<file path="src/rtl/mul_share_pkg.sv">
// -----------------------------------------------------------------------------
// mul_share_pkg
// Shared widths and types for the shared-multiplier arbiter slice.
//   OP_W    : operand width (signed)
//   PROD_W  : full-precision product width
//   CNT_W   : width of each optional per-requester grant counter
//   operand_t / product_t : signed operand and product types
// -----------------------------------------------------------------------------
package mul_share_pkg;

  localparam int OP_W   = 24;
  localparam int PROD_W = 48;
  localparam int CNT_W  = 16;

  localparam logic [CNT_W-1:0] CNT_MAX = '1;

  typedef logic signed [OP_W-1:0]   operand_t;
  typedef logic signed [PROD_W-1:0] product_t;

endpackage

</file>
<file path="src/rtl/mul24.sv">
// -----------------------------------------------------------------------------
// mul24
// Purely combinational 24x24 signed multiplier with a full 48-bit result.
// Ports:
//   a   : signed operand A
//   b   : signed operand B
//   out : signed product a*b, full precision, no saturation
// -----------------------------------------------------------------------------
module mul24
  import mul_share_pkg::*;
(
  input  operand_t a,
  input  operand_t b,
  output product_t out
);

  // Both operands are widened to the product width before multiplying so the
  // result keeps every bit, including -2^23 * -2^23 = 2^46.
  assign out = product_t'(a) * product_t'(b);

endmodule

</file>
<file path="src/rtl/mul_share_arb.sv">
// -----------------------------------------------------------------------------
// mul_share_arb
// NREQ requesters share one 24x24 signed multiplier through a round-robin
// arbiter and a two-stage pipeline (S1: operands + id, S2: product + id).
// Ports:
//   clk, rst_n            : clock (rising edge), async active-low reset
//   req_valid / req_ready : per-requester handshake, at most one ready bit high
//   req_a / req_b         : packed signed operands, requester i at [24*i +: 24]
//   rsp_valid / rsp_ready : product handshake
//   rsp_data / rsp_id     : signed product and issuing requester index
//   busy                  : any pipeline stage holds an entry
//   grant_cnt             : per-requester saturating transfer counters, only
//                           present when MUL_SHARE_ARB_STATS_EN is defined
// -----------------------------------------------------------------------------
module mul_share_arb
  import mul_share_pkg::*;
#(
  parameter  int NREQ = 2,
  localparam int ID_W = $clog2(NREQ)
) (
  input  logic                   clk,
  input  logic                   rst_n,
  input  logic [NREQ-1:0]        req_valid,
  output logic [NREQ-1:0]        req_ready,
  input  logic [NREQ*OP_W-1:0]   req_a,
  input  logic [NREQ*OP_W-1:0]   req_b,
  output logic                   rsp_valid,
  input  logic                   rsp_ready,
  output logic [PROD_W-1:0]      rsp_data,
  output logic [ID_W-1:0]        rsp_id,
  output logic                   busy
`ifdef MUL_SHARE_ARB_STATS_EN
  ,
  output logic [NREQ*CNT_W-1:0]  grant_cnt
`endif
);

  // Pipeline state
  logic            s1Valid_q;
  operand_t        s1A_q, s1B_q;
  logic [ID_W-1:0] s1Id_q;
  logic            s2Valid_q;
  product_t        s2Data_q;
  logic [ID_W-1:0] s2Id_q;

  // Arbitration state
  logic [ID_W-1:0] ptr_q, ptr_d;
  logic [ID_W-1:0] grantIdx, hiIdx, anyIdx;
  logic            foundHi;
  logic            anyValid;

  logic            s2Load;
  logic            canAccept;
  logic            reqXfer;
  logic [NREQ-1:0] reqReady;
  operand_t        selA, selB;
  product_t        product;

  // S2 frees up when empty or draining; S1 can take a new entry whenever it
  // is empty or moving into S2 in the same cycle.
  assign s2Load    = !s2Valid_q || rsp_ready;
  assign canAccept = !s1Valid_q || s2Load;
  assign anyValid  = |req_valid;

  // Round-robin pick: the lowest valid index at or above ptr wins; if none
  // exists the search wraps and the lowest valid index overall wins. Walking
  // downward leaves the lowest candidate in each register.
  always_comb begin
    hiIdx   = '0;
    anyIdx  = '0;
    foundHi = 1'b0;
    for (int i = NREQ - 1; i >= 0; i--) begin
      if (req_valid[i]) begin
        anyIdx = ID_W'(i);
        if (i >= int'(ptr_q)) begin
          hiIdx   = ID_W'(i);
          foundHi = 1'b1;
        end
      end
    end
    grantIdx = foundHi ? hiIdx : anyIdx;
  end

  // Ready is a one-hot of the grant, suppressed while in reset so nothing can
  // look accepted before the pipeline is live.
  always_comb begin
    reqReady = '0;
    if (rst_n && canAccept && anyValid) begin
      reqReady[grantIdx] = 1'b1;
    end
  end

  assign req_ready = reqReady;
  assign reqXfer   = |(req_valid & reqReady);

  // Operand mux for the granted requester
  always_comb begin
    selA = req_a[OP_W*grantIdx +: OP_W];
    selB = req_b[OP_W*grantIdx +: OP_W];
  end

  // Pointer moves past the winner only on a completed transfer
  always_comb begin
    ptr_d = ptr_q;
    if (reqXfer) begin
      ptr_d = (grantIdx == ID_W'(NREQ - 1)) ? '0 : grantIdx + 1'b1;
    end
  end

  mul24 u_mul24 (
    .a   (s1A_q),
    .b   (s1B_q),
    .out (product)
  );

  // Two pipeline stages plus the arbitration pointer
  always_ff @(posedge clk or negedge rst_n) begin
    if (!rst_n) begin
      s1Valid_q <= 1'b0;
      s1A_q     <= '0;
      s1B_q     <= '0;
      s1Id_q    <= '0;
      s2Valid_q <= 1'b0;
      s2Data_q  <= '0;
      s2Id_q    <= '0;
      ptr_q     <= '0;
    end else begin
      ptr_q <= ptr_d;
      if (s2Load) begin
        s2Valid_q <= s1Valid_q;
        if (s1Valid_q) begin
          s2Data_q <= product;
          s2Id_q   <= s1Id_q;
        end
      end
      if (reqXfer) begin
        s1Valid_q <= 1'b1;
        s1A_q     <= selA;
        s1B_q     <= selB;
        s1Id_q    <= grantIdx;
      end else if (s2Load) begin
        s1Valid_q <= 1'b0;
      end
    end
  end

  assign rsp_valid = s2Valid_q;
  assign rsp_data  = s2Data_q;
  assign rsp_id    = s2Id_q;
  assign busy      = s1Valid_q || s2Valid_q;

`ifdef MUL_SHARE_ARB_STATS_EN
  logic [CNT_W-1:0] grantCnt_q [NREQ];

  // Per-requester transfer counters that stick at their maximum
  always_ff @(posedge clk or negedge rst_n) begin
    if (!rst_n) begin
      for (int i = 0; i < NREQ; i++) begin
        grantCnt_q[i] <= '0;
      end
    end else begin
      for (int i = 0; i < NREQ; i++) begin
        if (reqXfer && (grantIdx == ID_W'(i)) && (grantCnt_q[i] != CNT_MAX)) begin
          grantCnt_q[i] <= grantCnt_q[i] + 1'b1;
        end
      end
    end
  end

  always_comb begin
    grant_cnt = '0;
    for (int i = 0; i < NREQ; i++) begin
      grant_cnt[CNT_W*i +: CNT_W] = grantCnt_q[i];
    end
  end
`endif

endmodule
</file>
<file path="config.mk">
export PLATFORM = asap7
export DESIGN_NAME = mul_share_arb
export DESIGN_NICKNAME = d
export VERILOG_FILES = /design/src/rtl/mul_share_pkg.sv /design/src/rtl/mul24.sv /design/src/rtl/mul_share_arb.sv
export SDC_FILE = /design/constraint.sdc
export NUM_CORES = 2
export LEC_CHECK = 0
export BUFFER_PORTS_ARGS = -buffer_cell BUFx2_ASAP7_75t_R
export CAP_MARGIN = 15
export CORE_MARGIN = 1.2
export CORE_UTILIZATION = 60
export CORNER = BC
export CTS_BUF_LIST = BUFx4_ASAP7_75t_R BUFx8_ASAP7_75t_R
export CTS_CLUSTER_DIAMETER = 15
export DETAILED_ROUTE_END_ITERATION = 12
export MAX_ROUTING_LAYER = M5
export PLACE_DENSITY = 0.8
export SYNTH_ARGS = -nofsm -noshare
export SYNTH_HDL_FRONTEND = slang
export SYNTH_HIERARCHICAL = 1
export SYNTH_MINIMUM_KEEP_SIZE = 0
export SYNTH_SLANG_ARGS = --single-unit
</file>
<file path="constraint.sdc">
# times in ps, capacitances in fF
create_clock -name clk -period 1800 [get_ports clk]
set_input_delay 180 -clock clk [delete_from_list [all_inputs] [get_ports clk]]
set_output_delay 180 -clock clk [all_outputs]
set_load 2 [all_outputs]
</file>
# Word-level counts from Yosys, hierarchy flattened
# Cells that the tools add are included.
[totals]
memories = 0
word_cells = 42
input_bits = 101
ram_bits = 0
reg_bits = 101
latch_bits = 0
output_inout_bits = 53
rom_bits = 0
[classes]
div = 0
addsub = 1
n_eq_ne = 0
muxes = 13
reduce_logical = 12
shift = 2
bitwise = 1
n_lt_le_gt_ge = 3
mul = 2
[ops]
columns = ["operator", "n"]
rows = [
  ["48-bit by 7-bit variable part select with 24-bit output", 2],
  ["24-bit by 24-bit multiplier with 48-bit output", 1],
  ["1-bit two-way mux", 11],
  ["2-bit OR reduction", 2],
  ["1-bit logical AND", 3],
  ["1-bit logical OR", 3],
  ["2-bit by 1-bit multiplier with 3-bit output, first input constant", 1],
  ["2-bit AND", 1],
  ["1-bit zero test", 2],
  ["1-bit by 2-bit < comparator with 1-bit output, second input constant", 1],
  ["2-bit two-way mux", 1],
  ["2-bit AND reduction", 1],
  ["2-bit nonzero test", 1],
  ["1-bit adder, second input constant", 1],
  ["1-bit demux with 1-bit select", 1],
  ["1-bit >= comparator, first input constant", 1],
  ["1-bit >= comparator, second input constant", 1],
]

# Depth between registers and ports, before layout
[logic_depth]
ltp_word = 12
depth_mapped = 32
mapped_depth_nobuf = 29

# Cells and area by module
# Netlist, hierarchy kept.
[modules_own_cells]
columns = ["module", "instances", "cells_per_inst", "area_each_um2", "seq_area_each_um2"]
rows = [
  ["mul24", 1, 2979, 308.906, 0.000],
  ["mul_share_arb", 1, 559, 82.304, 38.287],
]

# Least setup slack after synthesis
# OpenSTA, ideal clock, no wires.
[synth_timing]
path_kind = "register to register"
startpoint = "register s1A_q[1]"
endpoint = "register s2Data_q[46] (netlist: rsp_data[46])"
setup_time_ps = 14.7
synth_period_minus_slack_ps = 785.7
path_buffers = 3
t_required_ps = 1785.3
slack_ps = 1014.3
arrival_time_ps = 771.0
stages_incl_launch_ff = 33
path_cell_list = "DFFASRHQNx1 -> INVx1 -> BUFx2 -> BUFx2 -> BUFx2 -> AND2x2 -> FAx1 -> INVx1 -> FAx1 -> INVx1 -> AND3x1 -> AO21x1 -> AO22x1 -> AO32x1 -> XNOR2x2 -> FAx1 -> INVx1 -> FAx1 -> INVx1 -> FAx1 -> INVx1 -> AND3x1 -> OA211x2 -> OR5x1 -> AO32x1 -> OAI21x1 -> OA211x2 -> OA31x2 -> OA21x2 -> OA211x2 -> XOR2x2 -> OR3x1 -> OA21x2"
[synth_via]
elab_chain_len = 1
[synth_lines]
columns = ["item", "line", "text"]
rows = [
  ["from (decl)", "mul_share_arb.sv:40", "operand_t s1A_q, s1B_q;"],
  ["from (signal assigned)", "mul_share_arb.sv:138", "s1A_q <= selA;"],
  ["24-bit by 24-bit multiplier with 48-bit output", "mul24.sv:19", "assign out = product_t'(a) * product_t'(b);"],
  ["net product[46]", "mul_share_arb.sv:57", "product_t product;"],
  ["to (signal assigned)", "mul_share_arb.sv:132", "s2Data_q <= product;"],
  ["to (decl)", "mul_share_arb.sv:43", "product_t s2Data_q;"],
]
# The timed path passes the listed nets, and every way through them passes these cells.
# A chain may end at the register's enable or synchronous reset.

# Worst setup path after layout
# Same ends and word-level chain as after synthesis.

==> results_dict.tcl <==
set metrics [dict create \
    status "completed" \
    synthesis.area_sq_um 391 \
    final_cell_mix "1062 x INVx1, 592 x AND2x2, 551 x FAx1" \
    ys_async_sr_fraction_pct 100 \
    post_cts_resized 0 \
    drive_above_1_share_pct 38.2 \
    core-area_sq_um 647 \
    cp-startpoint "s1A_q[1]" \
    viasPerCell 6.75 \
    synth_top_area_share_pct 28.7 \
    cp_num_buf_inv 5 \
    cts_tree "done" \
    clk_pin_slew_ps 16 \
    dieArea_sq_um 780 \
    num_io_pins 154 \
    placed_area_sq_um 401 \
    synth_area_leader_cell "FAx1" \
    mostFrequentLayoutCell "INVx1" \
    ys_seq_area_share_pct 9.79 \
    cts_setup_buffers 0 \
    ff2ff_path_depth 29 \
    setup_tns_ps 0 \
    fillers 3401 \
    rows 94 \
    drc_errors 0 \
    hold_viol 0 \
    cts-hold-fix-buffers 0 \
    cp_common_cell "INVx1" \
    ys_ff_latch 101 \
    drt_iter0_markers 789 \
    gp_congestion 0.687 \
    wire_per_inst_um 2.00 \
    num_vias 26200 \
    synth.distinct_cells 41 \
    synthFlopType "DFFASRHQNx1" \
    hp-class "register to register" \
    nets 4288 \
    grt_usage_pct 16.0 \
    insertion_delay_ps 48 \
    grt_pass1_wl_mm 12.7 \
    grt_pass1_vias 24900 \
    r2r_start "s1A_q[1]" \
    finalMaxSlewViolations 0 \
    synth_warnings 33 \
    postLayoutCellArea_sq_um 404 \
    cp_max_fo 31 \
    start_kind "register" \
    drt_pass1_iterations 4 \
    slowest_stage "INVx1" \
    ant_nets 0 \
    maxCapViolCount 0 \
    cp_top_family "compound AO/OA/AOI/OAI gates" \
    cp.required_ps 1833 \
    start_util_pct 60.5 \
    rsz0062_at_grt "no" \
    grt-ovfl-total 0 \
    fmax_mhz 1140 \
    regToRegEndpoint "rsp_data[46]" \
    rrSetupSlack_ps 920 \
    htree_levels 3 \
    grt_max_degree 53 \
    cts.sinks 101 \
    max_slew_margin_pct 25.4 \
    syn_to_final_growth_pct 3.15 \
    postSynthAreaPerCell_sq_um 0.111 \
    cts-root-buf "BUFx8" \
    synthTopCellsByArea "FAx1 29%, AND2x2 13%, INVx1 12%, DFFASRHQNx1 9.8%, XNOR2x2 6.4%" \
    hpwl_mm 6.47 \
    critPathKind "register to register" \
    cp-end-kind "register" \
    synthesis.instances 3538 \
    cp_num_cells 29 \
    setup_viol_count_final 0 \
    n_antenna_cell 0 \
    numCtsBuffers 9 \
    skew_ps 4.36 \
    cts_buffer_depth 2 \
    worst_slew_pin_slew_ps 239 \
    die_w_um 27.9 \
    endpoint "rsp_data[46]" \
    worstHoldStart "ptr_q" \
    wl_mm 7.76 \
    cp.arrival_ps 913 \
    slowest_delay_ps 71 \
    die_h_um 27.9 \
    timing.final.crit_share_pct 48.9 \
    min_period_ps 880 \
    port_buffers 153 \
]
state kept, by name, summed over array words and instances, names as in the netlist:
signal,count
rsp_valid,1
s1A_q,24
rsp_id,1
ptr_q,1
s1B_q,24
s1Id_q,1
rsp_data,48
s1Valid_q,1
stage by stage:
stage	utilization (%)	cells	worst slack, ps	hold WS [ps]
2_1_floorplan	-	3638	1014	43.4
4_1_cts	62.4	3877	931	46.1
3_3_place_gp	61.9	3860	947	45.0
3_5_place_dp	61.9	3861	935	45.9
6_report	62.4	3877	920	47.0
5_1_grt	62.4	3877	891	48.1
cell families (layout without fill, tap and decap cells):
logic type	after synthesis	in the layout	synth area share [%]
other	1	101	0.0112
adders and majority gates	638	638	31.7
and+or+nand+nor	963	963	21.9
AOI/OAI and AO/OA	324	324	10.1
DFF	101	101	9.79
buffers and inverters	1244	1247	15.6
xor gates and xnor gates	267	267	10.9
final cells by class:
cell class	count	area (sq um)	share of cell area [%]
multi-input cells	2192	292	72.3
clock inverters	7	1.44	0.358
repair buffers	169	12.7	3.15
well taps	236	6.88	1.71
clock buffers	9	1.57	0.390
tie cells	101	4.42	1.09
flip-flops and latches	101	38.3	9.49
inverters	1062	46.5	11.5
layer usage:
layer / part of all wire (%) / routed length [um] / track usage (%)
M7: 0 / 0 / -
M4: 17 / 1290 / 4.19
M6: 0 / 0 / -
M3: 48 / 3700 / 23.7
M2: 34 / 2670 / 31.2
M5: 1.3 / 102 / 1.46
worst min path at each step:
stage | endpoint | slack (ps) | depth (start not counted)
floorplan | ptr_q | 43 | 1
finish | ptr_q | 47 | 1
CTS | ptr_q | 46 | 1
global route | ptr_q | 48 | 1
detailed placement | ptr_q | 46 | 1
global placement | ptr_q | 45 | 1
cell usage after synthesis, types with 2 or more instances:
library cell / n
XOR2x2: 111
AOI211x1: 3
NAND2x1: 53
BUFx12f: 5
INVx1: 1062
AND5x1: 2
AOI21x1: 3
AND2x2: 592
AND3x1: 78
OR5x1: 5
FAx1: 551
OA21x2: 137
BUFx2: 166
AND4x1: 7
AO221x1: 3
NOR3x1: 3
AO21x1: 73
DFFASRHQNx1: 101
BUFx3: 6
XNOR2x2: 156
NAND3x1: 9
OA211x2: 21
OR2x2: 44
MAJx2: 87
AO32x1: 6
OR3x1: 67
OA31x2: 51
NOR2x1: 97
OR4x1: 4
BUFx6f: 5
AO22x1: 2
OAI22x1: 2
AO21x2: 2
OAI21x1: 17
Power is not shown: default switching activity piles up to over one toggle a cycle in this logic, so the estimate is an artifact.
